`src/rtl/change_payout_if.sv`:
```
// Coin-payout bundle between the vending controller / coin hoppers and
// change_payout. master = controller and hopper side, slave = payout engine.
interface change_payout_if #(
  parameter int AMT_W = 9
);
  logic             start;
  logic [AMT_W-1:0] amount;
  logic             coin_ack;
  logic [3:0]       hopper_empty;
  logic [3:0]       eject;
  logic             busy;
  logic             done;
  logic             fault;
  logic [AMT_W-1:0] remaining;
  logic [AMT_W-1:0] quarter_cnt;
  logic [AMT_W-1:0] dime_cnt;
  logic [AMT_W-1:0] nickel_cnt;
  logic [AMT_W-1:0] penny_cnt;

  modport master (
    output start, amount, coin_ack, hopper_empty,
    input  eject, busy, done, fault, remaining,
           quarter_cnt, dime_cnt, nickel_cnt, penny_cnt
  );

  modport slave (
    input  start, amount, coin_ack, hopper_empty,
    output eject, busy, done, fault, remaining,
           quarter_cnt, dime_cnt, nickel_cnt, penny_cnt
  );
endinterface

```
`src/rtl/change_payout.sv`:
```
// Change payout engine: splits a cent amount greedily into quarters, dimes,
// nickels and pennies, drives one hopper at a time and waits for each coin's
// sensor ack. Empty or jammed hoppers make it fall back to smaller coins;
// whatever cannot be paid is left in remaining with fault set.
module change_payout #(
  parameter int AMT_W        = 9,
  parameter int PULSE_CYCLES = 4,
  parameter int ACK_TIMEOUT  = 1000
) (
  input logic            clk,
  input logic            rst,
  change_payout_if.slave bus
);

  localparam int PT_W = (PULSE_CYCLES > 1) ? $clog2(PULSE_CYCLES) : 1;
  localparam int AT_W = (ACK_TIMEOUT > 1) ? $clog2(ACK_TIMEOUT) : 1;
  localparam logic [PT_W-1:0] PULSE_LAST = PT_W'(PULSE_CYCLES - 1);
  localparam logic [AT_W-1:0] ACK_LAST   = AT_W'(ACK_TIMEOUT - 1);

  typedef enum logic [2:0] {
    IDLE,
    SELECT,
    EJECT,
    WAIT_ACK,
    DONE
  } state_t;

  // Hopper index: 3=quarter, 2=dime, 1=nickel, 0=penny.
  function automatic logic [AMT_W-1:0] coin_value(input logic [1:0] d);
    case (d)
      2'd3:    return AMT_W'(25);
      2'd2:    return AMT_W'(10);
      2'd1:    return AMT_W'(5);
      default: return AMT_W'(1);
    endcase
  endfunction

  state_t           state_q, state_d;
  logic [1:0]       sel_q, sel_d;
  logic [PT_W-1:0]  ptmr_q, ptmr_d;
  logic [AT_W-1:0]  atmr_q, atmr_d;
  logic [3:0]       jam_q, jam_d;
  logic [AMT_W-1:0] rem_q, rem_d;
  logic [AMT_W-1:0] cnt_q [4];
  logic [AMT_W-1:0] cnt_d [4];
  logic             fault_q, fault_d;
  logic [3:0]       eject_q, eject_d;
  logic             busy_q, busy_d;
  logic             done_q, done_d;

  logic [3:0]       unavail;
  logic             pick_ok;
  logic [1:0]       pick;
  logic [AMT_W-1:0] sel_val;

  // Next-state, datapath updates and next values of the registered outputs.
  always_comb begin
    state_d = state_q;
    sel_d   = sel_q;
    ptmr_d  = ptmr_q;
    atmr_d  = atmr_q;
    jam_d   = jam_q;
    rem_d   = rem_q;
    cnt_d   = cnt_q;
    fault_d = fault_q;
    eject_d = '0;
    busy_d  = 1'b0;
    done_d  = 1'b0;

    unavail = bus.hopper_empty | jam_q;
    pick_ok = 1'b0;
    pick    = '0;
    // Ascending scan: the highest usable denomination wins.
    for (int unsigned i = 0; i < 4; i++) begin
      if (!unavail[i] && (coin_value(2'(i)) <= rem_q)) begin
        pick_ok = 1'b1;
        pick    = 2'(i);
      end
    end
    sel_val = coin_value(sel_q);

    case (state_q)
      IDLE: begin
        if (bus.start) begin
          rem_d   = bus.amount;
          cnt_d   = '{default: '0};
          fault_d = 1'b0;
          jam_d   = '0;
          state_d = SELECT;
        end
      end
      SELECT: begin
        if (rem_q == '0) begin
          state_d = DONE;
        end else if (pick_ok) begin
          sel_d   = pick;
          ptmr_d  = '0;
          state_d = EJECT;
        end else begin
          fault_d = 1'b1;
          state_d = DONE;
        end
      end
      EJECT: begin
        if (bus.coin_ack) begin
          rem_d        = rem_q - sel_val;
          cnt_d[sel_q] = cnt_q[sel_q] + AMT_W'(1);
          state_d      = SELECT;
        end else if (ptmr_q == PULSE_LAST) begin
          atmr_d  = '0;
          state_d = WAIT_ACK;
        end else begin
          ptmr_d = ptmr_q + PT_W'(1);
        end
      end
      WAIT_ACK: begin
        if (bus.coin_ack) begin
          rem_d        = rem_q - sel_val;
          cnt_d[sel_q] = cnt_q[sel_q] + AMT_W'(1);
          state_d      = SELECT;
        end else if (atmr_q == ACK_LAST) begin
          jam_d[sel_q] = 1'b1;
          state_d      = SELECT;
        end else begin
          atmr_d = atmr_q + AT_W'(1);
        end
      end
      DONE: begin
        state_d = IDLE;
      end
      default: begin
        state_d = IDLE;
      end
    endcase

    // Outputs are decoded from the next state so they register in step with it.
    eject_d = (state_d == EJECT) ? (4'b0001 << sel_d) : '0;
    busy_d  = (state_d == SELECT) || (state_d == EJECT) || (state_d == WAIT_ACK);
    done_d  = (state_d == DONE);
  end

  // State, datapath and output registers with synchronous reset.
  always_ff @(posedge clk) begin
    if (rst) begin
      state_q <= IDLE;
      sel_q   <= '0;
      ptmr_q  <= '0;
      atmr_q  <= '0;
      jam_q   <= '0;
      rem_q   <= '0;
      cnt_q   <= '{default: '0};
      fault_q <= 1'b0;
      eject_q <= '0;
      busy_q  <= 1'b0;
      done_q  <= 1'b0;
    end else begin
      state_q <= state_d;
      sel_q   <= sel_d;
      ptmr_q  <= ptmr_d;
      atmr_q  <= atmr_d;
      jam_q   <= jam_d;
      rem_q   <= rem_d;
      cnt_q   <= cnt_d;
      fault_q <= fault_d;
      eject_q <= eject_d;
      busy_q  <= busy_d;
      done_q  <= done_d;
    end
  end

  assign bus.eject       = eject_q;
  assign bus.busy        = busy_q;
  assign bus.done        = done_q;
  assign bus.fault       = fault_q;
  assign bus.remaining   = rem_q;
  assign bus.quarter_cnt = cnt_q[3];
  assign bus.dime_cnt    = cnt_q[2];
  assign bus.nickel_cnt  = cnt_q[1];
  assign bus.penny_cnt   = cnt_q[0];

endmodule

```
`src/flat_wrapper.sv`:
```
// flat-port wrapper written by rule: the top's interface ports become plain ports
module change_payout_flat 
#(
  parameter int AMT_W        = 9,
  parameter int PULSE_CYCLES = 4,
  parameter int ACK_TIMEOUT  = 1000
)
  (clk, rst, bus_start, bus_amount, bus_coin_ack, bus_hopper_empty, bus_eject, bus_busy, bus_done, bus_fault, bus_remaining, bus_quarter_cnt, bus_dime_cnt, bus_nickel_cnt, bus_penny_cnt);
  change_payout_if #(.AMT_W(AMT_W)) bus_i ();
  input logic clk;
  input logic rst;
  input wire logic [$bits(bus_i.start)-1:0] bus_start;
  input wire logic [$bits(bus_i.amount)-1:0] bus_amount;
  input wire logic [$bits(bus_i.coin_ack)-1:0] bus_coin_ack;
  input wire logic [$bits(bus_i.hopper_empty)-1:0] bus_hopper_empty;
  output wire logic [$bits(bus_i.eject)-1:0] bus_eject;
  output wire logic [$bits(bus_i.busy)-1:0] bus_busy;
  output wire logic [$bits(bus_i.done)-1:0] bus_done;
  output wire logic [$bits(bus_i.fault)-1:0] bus_fault;
  output wire logic [$bits(bus_i.remaining)-1:0] bus_remaining;
  output wire logic [$bits(bus_i.quarter_cnt)-1:0] bus_quarter_cnt;
  output wire logic [$bits(bus_i.dime_cnt)-1:0] bus_dime_cnt;
  output wire logic [$bits(bus_i.nickel_cnt)-1:0] bus_nickel_cnt;
  output wire logic [$bits(bus_i.penny_cnt)-1:0] bus_penny_cnt;
  assign bus_i.start = bus_start;
  assign bus_i.amount = bus_amount;
  assign bus_i.coin_ack = bus_coin_ack;
  assign bus_i.hopper_empty = bus_hopper_empty;
  assign bus_eject = bus_i.eject;
  assign bus_busy = bus_i.busy;
  assign bus_done = bus_i.done;
  assign bus_fault = bus_i.fault;
  assign bus_remaining = bus_i.remaining;
  assign bus_quarter_cnt = bus_i.quarter_cnt;
  assign bus_dime_cnt = bus_i.dime_cnt;
  assign bus_nickel_cnt = bus_i.nickel_cnt;
  assign bus_penny_cnt = bus_i.penny_cnt;
  change_payout #(.AMT_W(AMT_W), .PULSE_CYCLES(PULSE_CYCLES), .ACK_TIMEOUT(ACK_TIMEOUT)) u_core (.clk(clk), .rst(rst), .bus(bus_i));
endmodule
```
`config.mk`:
```
export PLATFORM = asap7
export DESIGN_NAME = change_payout_flat
export DESIGN_NICKNAME = d
export VERILOG_FILES = /design/src/rtl/change_payout_if.sv /design/src/rtl/change_payout.sv /design/src/flat_wrapper.sv
export SDC_FILE = /design/constraint.sdc
export NUM_CORES = 1
export LEC_CHECK = 0
export BUFFER_PORTS_ARGS = -buffer_cell BUFx2_ASAP7_75t_R
export CAP_MARGIN = 20
export CORE_ASPECT_RATIO = 1.75
export CORE_MARGIN = 1.5
export CORE_UTILIZATION = 30
export CORNER = BC
export DETAILED_ROUTE_END_ITERATION = 8
export GPL_TIMING_DRIVEN = 1
export PLACE_DENSITY = 0.57
export SLEW_MARGIN = 10
export SYNTH_ARGS = -nofsm -noshare
export SYNTH_HDL_FRONTEND = slang
export SYNTH_SLANG_ARGS = --single-unit
```
`constraint.sdc`:
```
# times in ps, capacitances in fF
create_clock -name clk -period 530 [get_ports clk]
set_input_delay 26.5 -clock clk [delete_from_list [all_inputs] [get_ports clk]]
set_output_delay 26.5 -clock clk [all_outputs]
set_load 2 [all_outputs]
```
==> results.toml, run 1 <==
[placement]
dp.final_hpwl_um = 1086
finalWeightedCongestion = 0.5099
io_buffer_count = 68

[timing]
worst_slew_margin_rel_pct = 50.83
timing.final.max_slew_violations = 0
final.setup.tns_ps = 0
worst_hold_slack_ps = 1.704
rsz0062_at_grt = "no"
finalClockSkew_ps = 3.886
maxClockFrequency_ghz = 2.795
setup_viol = 0
tightest_slew_ps = 157.3
part_of_the_cycle_the_worst_path_needs_pct = 67.52
timing_hold_violations_final = 0
post-route-min-period_ps = 357.8

[final_layout]
filler_cell_count = 961
area.sequential_um2 = 21.00
nets = 540
multi_input_area_um2 = 32.06
share_of_cells_above_drive_strength_1_pct = 36.57
n_antenna_cell = 0
syn2layout_area_growth_pct = 16.25

[yosys]
syn_nets = 480
area_share_of_the_largest_cell_type_after_synthesis_pct = 36.16
syn_avg_cell_area_um2 = 0.1259
synthCells = 461
yosysWarningCount = 1
async_flop_share_pct = 0
syn_area_um2 = 58.06
yosysMostFrequentCell = "DFFHQNx1_ASAP7_75t_R"
ys_types = 37
top_area_cells_in_the_synthesized_netlist = "DFFHQNx1_ASAP7_75t_R 36%, OAI22x1_ASAP7_75t_R 7.8%, INVx1_ASAP7_75t_R 5.3%"
share_of_synthesized_area_occupied_by_flip_flops_and_latches_pct = 36.16
synthFlopType = "DFFHQNx1_ASAP7_75t_R"
synth_top_area_cell = "DFFHQNx1_ASAP7_75t_R"
postSynthRegisterBits = 72
synth_commonest_cells = "72 x DFFHQNx1_ASAP7_75t_R, 71 x INVx1_ASAP7_75t_R, 33 x AND2x2_ASAP7_75t_R, 32 x NAND2x1_ASAP7_75t_R, 31 x OAI22x1_ASAP7_75t_R"

[power_and_ir_drop]
p_comb_share_pct = 28.6
total_power_mw = 0.5872
share_clk_of_total_power_pct = 31.4
ir_worst_vdd_v = 0.002474
p_switching_mw = 0.1880
internal_power_mw = 0.3992
netSwitchingFraction_pct = 32.01
p_leak_nw = 41.28
share_seq_of_total_power_pct = 40.0
power_density_nw_per_um2 = 8700

[cts]
cts.repair_timing.setup_buffer_count = 0
cts_tree = "built"
cts-htree-levels = 3
cts.path.max_buffers = 2
cts_inserted_buffers = 9
clock_pin_slew_on_the_worst_setup_and_hold_paths_ps = 19
clockRootBuffer = "BUFx4_ASAP7_75t_R"
post_cts_resized = 0
cts_sinks = 72
clock_latency_ps = 48

[route]
wire_per_inst_um = 2.080
drtPass1Iterations = 3
vias_per_cell = 6.395
dr_wl_m3_um = 747
num_vias = 4214
wirelength_m2_um = 480
m4WireLength_um = 102
antenna_left = 0
drt_first_iter_violations = 51
drc = 0
totalWireLength_um = 1371

[floorplanning]
core_region_area_um2 = 189.5
initial_utilization_pct = 30.64
floorplan.die.width_um = 13.52
floorplan.io_pins = 69
die_height_um = 21.40
placementRows = 67
floorplan.die_area_um2 = 289.2

[global_routing]
grt-ovfl-total = 0
groute.usage.overall_pct = 5.815
grt_first_pass_wirelength_um = 2136
first_global_vias = 4204
grt_max_degree = 30

[worst_setup_path]
critical_path.max_fanout = 17
ff_to_ff_path_depth = 10
worstSetupStartpointType = "flip-flop"
path_class = "flip-flop to flip-flop"
cp-end-kind = "flip-flop"
timing.critical_path.required_ps = 569
worst_ep_arrival_time_ps = 397

[flow_run]
count_of_maximum_capacitance_violations = 0

[outcome]
status = "finished, final reports clean"

[hold_path]
holdPathStages = 3
hold_class = "primary input to flip-flop"
==> area by class of cell <==
type / instances / area share (%)
clock buffer: 13 / 3.046
clock inverter: 2 / 0.2592
inverter: 71 / 4.601
multi-input combinational: 296 / 47.50
sequential: 72 / 31.11
tap: 134 / 5.790
timing repair buffer: 71 / 7.691
==> state kept, by name (all words and copies together) (netlist names) <==
signal / flops
u_core.bus.nickel_cnt: 9
u_core.state_q: 3
u_core.bus.dime_cnt: 9
u_core.atmr_q: 10
u_core.bus.eject: 4
u_core.bus.quarter_cnt: 9
u_core.sel_q: 2
u_core.jam_q: 4
u_core.ptmr_q: 2
u_core.bus.remaining: 9
u_core.bus.busy: 1
u_core.bus.fault: 1
u_core.bus.penny_cnt: 9
==> per-stage QoR <==
stage / worst slack (ps) / util, % / cells / instance area [µm²]
4_1_cts: 177.7 / 35.57 / 658 / 67.42
5_1_grt: 160.3 / 35.61 / 659 / 67.49
3_3_place_gp: 182.1 / 34.36 / 642 / 65.11
2_1_floorplan: 249.9 / - / 461 / 58.06
6_report: 172.2 / 35.61 / 659 / 67.49
3_5_place_dp: 176.2 / 34.36 / 642 / 65.11
==> what timing repair did <==
item	4_1_cts	5_1_grt
endpoints found under the setup margin	0	0
hold buffers	1	1
hold endpoints to repair	1	1
==> routing by layer <==
layer | vias to the layer above | GRT usage (%) | part of all wire (%)
M1 | 1696 | - | -
M2 | 2313 | 10.76 | 35
M3 | 164 | 13.19 | 54
M4 | 41 | 2.414 | 7.4
M5 | 0 | 1.583 | 3.0
M6 | 0 | 0 | 0
M7 | - | 0 | 0
==> cell families (layout without fill, tap and decap cells) <==
family | count (synthesis) | in the layout | share of synthesized area [%]
adder cells (fa/ha/maj) | 2 | 2 | 0.7032
XOR/XNOR | 12 | 12 | 3.340
AND/OR/NAND/NOR | 149 | 149 | 23.15
flip-flops | 72 | 72 | 36.16
buffers and inverters | 93 | 157 | 8.614
AO/OA/AOI/OAI | 133 | 133 | 28.03
==> power by group through the flow <==
stage | clock network, mW | registers (mW) | logic (mW)
5_1_grt | 0.193 | 0.236 | 0.177
3_3_place_gp | 0 | 0.243 | 0.168
6_report | 0.184 | 0.235 | 0.168
2_1_floorplan | 0 | 0.236 | 0.153
3_5_place_dp | 0 | 0.243 | 0.169
4_1_cts | 0.187 | 0.235 | 0.169
==> final timing paths <==
check	startpoint	endpoint	slack (ps)
hold / removal	bus_amount[6]	u_core.bus.remaining[6]	2
hold reg to reg	u_core.bus.quarter_cnt[5]	u_core.bus.quarter_cnt[5]	36
setup / recovery	u_core.sel_q[1]	u_core.bus.remaining[7]	172
setup reg to reg	u_core.sel_q[1]	u_core.bus.remaining[7]	172
==> worst max-delay path, stage by stage, from the launching register on <==
cell                  delay (ps)
DFFHQNx1_ASAP7_75t_R          72
INVx1_ASAP7_75t_R             61
AND2x2_ASAP7_75t_R            40
OA21x2_ASAP7_75t_R            24
FAx1_ASAP7_75t_R              16
INVx1_ASAP7_75t_R             19
OA21x2_ASAP7_75t_R            21
OA222x2_ASAP7_75t_R           29
NAND2x1_ASAP7_75t_R           15
OR5x1_ASAP7_75t_R             20
AND4x1_ASAP7_75t_R            22
==> layout by cell type, fill, tap and decap left out, types with 3 or more instances in the layout <==
cell type	Yosys	final
NOR2x1_ASAP7_75t_R	18	18
OA21x2_ASAP7_75t_R	13	13
OAI22x1_ASAP7_75t_R	31	31
OR3x1_ASAP7_75t_R	15	15
XOR2x2_ASAP7_75t_R	4	4
AOI211x1_ASAP7_75t_R	4	4
AND3x1_ASAP7_75t_R	18	18
XNOR2x2_ASAP7_75t_R	7	7
DFFHQNx1_ASAP7_75t_R	72	72
BUFx12_ASAP7_75t_R	0	3
OA22x2_ASAP7_75t_R	5	5
AND4x1_ASAP7_75t_R	7	7
AOI21x1_ASAP7_75t_R	10	10
OA211x2_ASAP7_75t_R	24	24
AO22x1_ASAP7_75t_R	3	3
BUFx2_ASAP7_75t_R	18	70
OAI21x1_ASAP7_75t_R	9	9
OR4x1_ASAP7_75t_R	5	5
BUFx4_ASAP7_75t_R	0	9
OR2x2_ASAP7_75t_R	16	16
NAND2x1_ASAP7_75t_R	32	32
INVx1_ASAP7_75t_R	71	71
AND2x2_ASAP7_75t_R	33	33
AO21x1_ASAP7_75t_R	22	22
AO32x1_ASAP7_75t_R	6	6
(Power assumes the default switching activity.)
==> inputs of run 2 (changes only) <==
- PLACE_DENSITY: 0.57 -> 0.59
- clock period: 530 -> 326 ps (I/O delays scaled with it)
==> run 2 against run 1 <==
- sequential power is 60% higher
- sequential cell count stayed put
- wire length is 2.0% higher
- critical path depth is 1 higher
- clock power is 38% higher
- core utilization is 0.22 points higher
==> results.toml, run 2 (same netlist as run 1, synthesis figures left out) <==
[outcome]
status = "finished, final reports clean"

[cts]
ctsHoldBuffers = 8
cts.path.max_buffers = 2
clockRootBuffer = "BUFx4_ASAP7_75t_R"
cts_sinks = 72
cts.repair_timing.setup_buffer_count = 0
clock_latency_ps = 48
cts_tree = "built"
cts-htree-levels = 3
cts_inserted_buffers = 9
clock_pin_slew_on_the_worst_setup_and_hold_paths_ps = 17
post_cts_resized = 0

[final_layout]
share_of_cells_above_drive_strength_1_pct = 37.76
nets = 550
syn2layout_area_growth_pct = 16.95
top_register = "u_core.atmr_q"
layout_commonest_cell = "BUFx2_ASAP7_75t_R"
n_antenna_cell = 0
post-route-cell-area_um2 = 67.90
mostFrequentLayoutCells = "76 x BUFx2_ASAP7_75t_R, 72 x DFFHQNx1_ASAP7_75t_R, 71 x INVx1_ASAP7_75t_R, 33 x AND2x2_ASAP7_75t_R, 32 x NAND2x1_ASAP7_75t_R"
max_reg_flops = 10
filler_cell_count = 983

[worst_setup_path]
startpoint_of_the_most_critical_setup_path = "u_core.sel_q[1]"
crit-reg2reg-launch = "u_core.sel_q[1]"
worst_ep_arrival_time_ps = 302
path_class = "flip-flop to flip-flop"
cp-end-kind = "flip-flop"
worstSetupStartpointType = "flip-flop"
critical_path.max_fanout = 7
timing.critical_path.required_ps = 373
worst-r2r-setup-slack_ps = 72

[route]
drt_first_iter_violations = 71
num_vias = 4344
drtPass1Iterations = 4
totalWireLength_um = 1399
wire_per_inst_um = 2.091
vias_per_cell = 6.493
antenna_left = 0
drc = 0

[global_routing]
grt-ovfl-total = 0
groute.usage.overall_pct = 5.854
first_global_vias = 4211
grt_max_degree = 26
grt_first_pass_wirelength_um = 2129

[timing]
timing.final.max_slew_violations = 0
maxClockFrequency_ghz = 3.934
setup_viol = 0
final.setup.tns_ps = 0
tightest_slew_ps = 118.9
worst_slew_margin_rel_pct = 62.85
timing_hold_violations_final = 0
post-route-min-period_ps = 254.2
finalClockSkew_ps = 3.563
part_of_the_cycle_the_worst_path_needs_pct = 77.98
rsz0062_at_grt = "no"

[floorplanning]
floorplan.die_area_um2 = 289.2
floorplan.die.width_um = 13.52
floorplan.io_pins = 69
placementRows = 67
core_region_area_um2 = 189.5
initial_utilization_pct = 30.64
die_height_um = 21.40

[power_and_ir_drop]
ir_worst_vdd_v = 0.004623
p_leak_nw = 41.53
power_density_nw_per_um2 = 13490

[placement]
io_buffer_count = 68
dp.final_hpwl_um = 1109
finalWeightedCongestion = 0.5330
placement.cell_area_um2 = 65.46

[hold_path]
hold_start = "rst"
hold_class = "primary input to flip-flop"

[flow_run]
count_of_maximum_capacitance_violations = 0
==> run 2: worst max-delay path, stage by stage, from the launching register on <==
cell and delay (ps):
DFFHQNx1_ASAP7_75t_R 40, INVx1_ASAP7_75t_R 11, AND2x2_ASAP7_75t_R 23, OA21x2_ASAP7_75t_R 22
FAx1_ASAP7_75t_R 14, INVx1_ASAP7_75t_R 20, OA21x2_ASAP7_75t_R 20, OA222x2_ASAP7_75t_R 34
AND3x1_ASAP7_75t_R 22, AOI21x1_ASAP7_75t_R 7, OA211x2_ASAP7_75t_R 27, BUFx2_ASAP7_75t_R 14
==> run 2: through the flow <==
step | utilization (%) | setup slack [ps] | total power [mW] | hold slack [ps] | instances
floorplan | - | 45.91 | 0.6329 | 25.36 | 461
CTS | 35.83 | 73.32 | 0.9204 | 3.291 | 669
detailed placement | 34.54 | 76.69 | 0.6719 | 35.43 | 646
finish | 35.83 | 71.79 | 0.9160 | 2.451 | 669
global route | 35.83 | 66.42 | 0.9407 | 2.823 | 669
global placement | 34.54 | 77.97 | 0.6713 | 35.23 | 646
==> run 2: area by class of cell <==
| type | instances | area [µm²] | share of cell area (%) |
|---|---|---|---|
| sequential | 72 | 21.00 | 30.92 |
| tap | 134 | 3.907 | 5.755 |
| inverter | 71 | 3.106 | 4.574 |
| multi-input combinational | 296 | 32.06 | 47.22 |
| timing repair buffer | 81 | 5.978 | 8.804 |
| clock inverter | 3 | 0.2624 | 0.3865 |
| clock buffer | 12 | 1.589 | 2.341 |
==> run 2: metal layers <==
metal	track usage (%)	routed length (µm)
M7	0	0
M6	0	0
M5	1.941	47
M2	10.64	481
M4	1.780	88
M3	13.65	782
==> run 2: power by group <==
| part | internal (mW) | switching (mW) | leakage [nW] | total, mW |
|---|---|---|---|---|
| Clock | 0.127 | 0.127 | 1.51 | 0.254 |
| Combinational | 0.124 | 0.163 | 28.2 | 0.287 |
| Sequential | 0.356 | 0.0197 | 11.8 | 0.375 |
==> run 2: path summary, 6_finish.rpt <==
check / endpoint / depth (start not counted)
worst max-delay path: u_core.bus.remaining[5] / 11
worst min-delay path: u_core.bus.dime_cnt[1] / 3
worst max register to register: u_core.bus.remaining[5] / 11
worst min register to register: u_core.bus.nickel_cnt[7] / 1
==> inputs of run 3 (changes only) <==
- ABC_AREA: unset -> 1
- PLACE_DENSITY: 0.59 -> 0.57
- clock period: 326 -> 260 ps (I/O delays scaled with it)
==> run 3 against run 2 <==
- combinational power is 46% higher
- worst setup slack worse by 68 ps
- non-clock buffer count is 28 higher
- via count is 10% higher
- total power is 35% higher
==> results.toml, run 3 <==
[route]
drtPass1Iterations = 4
antenna_left = 0
drt_first_iter_violations = 111
dr_wl_m3_um = 923
totalWireLength_um = 1594
drc = 0
wirelength_m2_um = 524
wire_per_inst_um = 2.028
m4WireLength_um = 92
num_vias = 4786
vias_per_cell = 6.089

[placement]
io_buffer_count = 68
dpl_worst_slack_ps = -0.6330
finalWeightedCongestion = 0.5730
dp.final_hpwl_um = 1279

[global_routing]
groute.usage.overall_pct = 6.199
grt_first_pass_wirelength_um = 2488
grt-ovfl-total = 0
grt_max_degree = 30
first_global_vias = 4839

[timing]
worst_slew_margin_rel_pct = 61.67
timing_hold_violations_final = 0
final.setup.tns_ps = 0
setup_slack_ps = 4.132
post-route-min-period_ps = 255.9
timing.final.max_slew_violations = 0
setup_viol = 0
worst_hold_slack_ps = 2.925
part_of_the_cycle_the_worst_path_needs_pct = 98.41
maxClockFrequency_ghz = 3.908
finalClockSkew_ps = 3.883
rsz0062_at_grt = "yes"
tightest_slew_ps = 122.7

[floorplanning]
floorplan.die_area_um2 = 320.8
initial_utilization_pct = 30.29
die_height_um = 22.60
floorplan.io_pins = 69
placementRows = 72
core_region_area_um2 = 217.3
floorplan.die.width_um = 14.20

[yosys]
synthFlopType = "DFFHQNx1_ASAP7_75t_R"
top_area_cells_in_the_synthesized_netlist = "DFFHQNx1_ASAP7_75t_R 32%, AND2x2_ASAP7_75t_R 6.6%, NAND2x1_ASAP7_75t_R 6.4%"
syn_area_um2 = 65.83
synthCells = 537
async_flop_share_pct = 0
synth_commonest_cells = "89 x INVx1_ASAP7_75t_R, 72 x DFFHQNx1_ASAP7_75t_R, 50 x AND2x2_ASAP7_75t_R, 48 x NAND2x1_ASAP7_75t_R, 42 x NOR2x1_ASAP7_75t_R"
syn_avg_cell_area_um2 = 0.1226
area_share_of_the_largest_cell_type_after_synthesis_pct = 31.89
yosysMostFrequentCell = "INVx1_ASAP7_75t_R"
ys_types = 43
share_of_synthesized_area_occupied_by_flip_flops_and_latches_pct = 31.89
postSynthRegisterBits = 72
syn_nets = 556
yosysWarningCount = 1
synth_top_area_cell = "DFFHQNx1_ASAP7_75t_R"

[power_and_ir_drop]
power_density_nw_per_um2 = 15810
p_leak_nw = 50.73
total_power_mw = 1.240
ir_worst_vdd_v = 0.004538

[cts]
clock_latency_ps = 49
cts-htree-levels = 3
clockRootBuffer = "BUFx4_ASAP7_75t_R"
cts.path.max_buffers = 2
clock_pin_slew_on_the_worst_setup_and_hold_paths_ps = 21
cts_tree = "built"
cts_sinks = 72
cts_inserted_buffers = 9

[worst_setup_path]
critical_path.max_fanout = 2
cp-end-kind = "flip-flop"
worstSetupStartpointType = "flip-flop"
crit-reg2reg-launch = "u_core.sel_q[0]"
startpoint_of_the_most_critical_setup_path = "u_core.sel_q[0]"
worst_ep_arrival_time_ps = 296
path_class = "flip-flop to flip-flop"
worst-r2r-setup-slack_ps = 4
timing.critical_path.required_ps = 300

[final_layout]
max_reg_flops = 10
nets = 656
top_register = "u_core.atmr_q"
mostFrequentLayoutCells = "87 x INVx1_ASAP7_75t_R, 77 x BUFx2_ASAP7_75t_R, 71 x DFFHQNx1_ASAP7_75t_R, 50 x AND2x2_ASAP7_75t_R, 48 x NAND2x1_ASAP7_75t_R"
n_antenna_cell = 0
share_of_cells_above_drive_strength_1_pct = 38.94
syn2layout_area_growth_pct = 19.07
layout_commonest_cell = "INVx1_ASAP7_75t_R"
filler_cell_count = 1110
finalCoreUtilization_pct = 36.07

[hold_path]
hold_class = "primary input to flip-flop"
hold_start = "bus_start"

[flow_run]
count_of_maximum_capacitance_violations = 0

[outcome]
status = "finished, final reports clean"
run 3: final cells by class:
| class | instances | area (µm²) | area share [%] |
|---|---|---|---|
| multi-input combinational | 350 | 38.21 | 48.75 |
| sequential | 72 | 21.01 | 26.80 |
| timing repair buffer | 109 | 8.529 | 10.88 |
| tap | 144 | 4.199 | 5.357 |
| clock inverter | 3 | 0.2187 | 0.2790 |
| clock buffer | 13 | 1.823 | 2.325 |
| inverter | 95 | 4.389 | 5.599 |
run 3: stage by stage:
step | instance area [µm²] | cells
after global placement | 75.31 | 758
after detailed placement | 75.31 | 758
after CTS | 78.19 | 785
after floorplan | 65.86 | 537
final | 78.38 | 786
after global routing | 78.38 | 786
run 3: path summary, 6_finish.rpt:
check,end,cells after the start
worst max-delay path,u_core.bus.remaining[8],14
worst min-delay path,u_core.jam_q[3],4
worst max register to register,u_core.bus.remaining[8],14
worst min register to register,u_core.jam_q[2],1
run 3: report_power, final:
part	internal, mW	switching (mW)
clock network	0.184	0.160
registers	0.453	0.0240
logic	0.170	0.248
total	0.807	0.433
run 3: timing repair:
action / CTS / global route
setup buffers: 2 / 1
pin swaps: 0 / 1
hold buffers: 9 / 0
endpoints found under the setup margin: 5 / 6
endpoints found under the hold margin: 10 / 0
resized for setup: 1 / 4
run 3: kinds of logic (layout without fill, tap and decap cells):
logic type / Yosys count / in the layout / share of synthesized area, %
adder cells (fa/ha/maj): 2 / 2 / 0.6202
buffers and inverters: 115 / 220 / 10.25
flip-flops: 72 / 72 / 31.89
XOR/XNOR: 13 / 13 / 3.189
AND/OR/NAND/NOR: 198 / 198 / 30.65
AO/OA/AOI/OAI: 137 / 137 / 23.39
run 3: critical path, cell delays in order, from the launching register on:
cell and delay, ps:
DFFHQNx2_ASAP7_75t_R 56, INVx8_ASAP7_75t_R 9, NOR2x2_ASAP7_75t_R 9, NOR2x2_ASAP7_75t_R 10
NOR2x2_ASAP7_75t_R 10, FAx1_ASAP7_75t_R 17, INVx1_ASAP7_75t_R 11, AO221x1_ASAP7_75t_R 27
NAND2x1_ASAP7_75t_R 13, NOR2x1_ASAP7_75t_R 12, AND2x2_ASAP7_75t_R 18, OAI21x1_ASAP7_75t_R 12
NOR2x1_ASAP7_75t_R 15, NOR2x1_ASAP7_75t_R 9, OA21x2_ASAP7_75t_R 16
run 3: routing by layer:
metal / track usage, % / vias to the layer above / share of wire (%)
M7: 0 / - / 0
M2: 11.10 / 2604 / 33
M4: 1.480 / 54 / 5.8
M3: 14.99 / 206 / 58
M5: 1.967 / 0 / 3.3
M1: - / 1922 / -
M6: 0 / 0 / 0
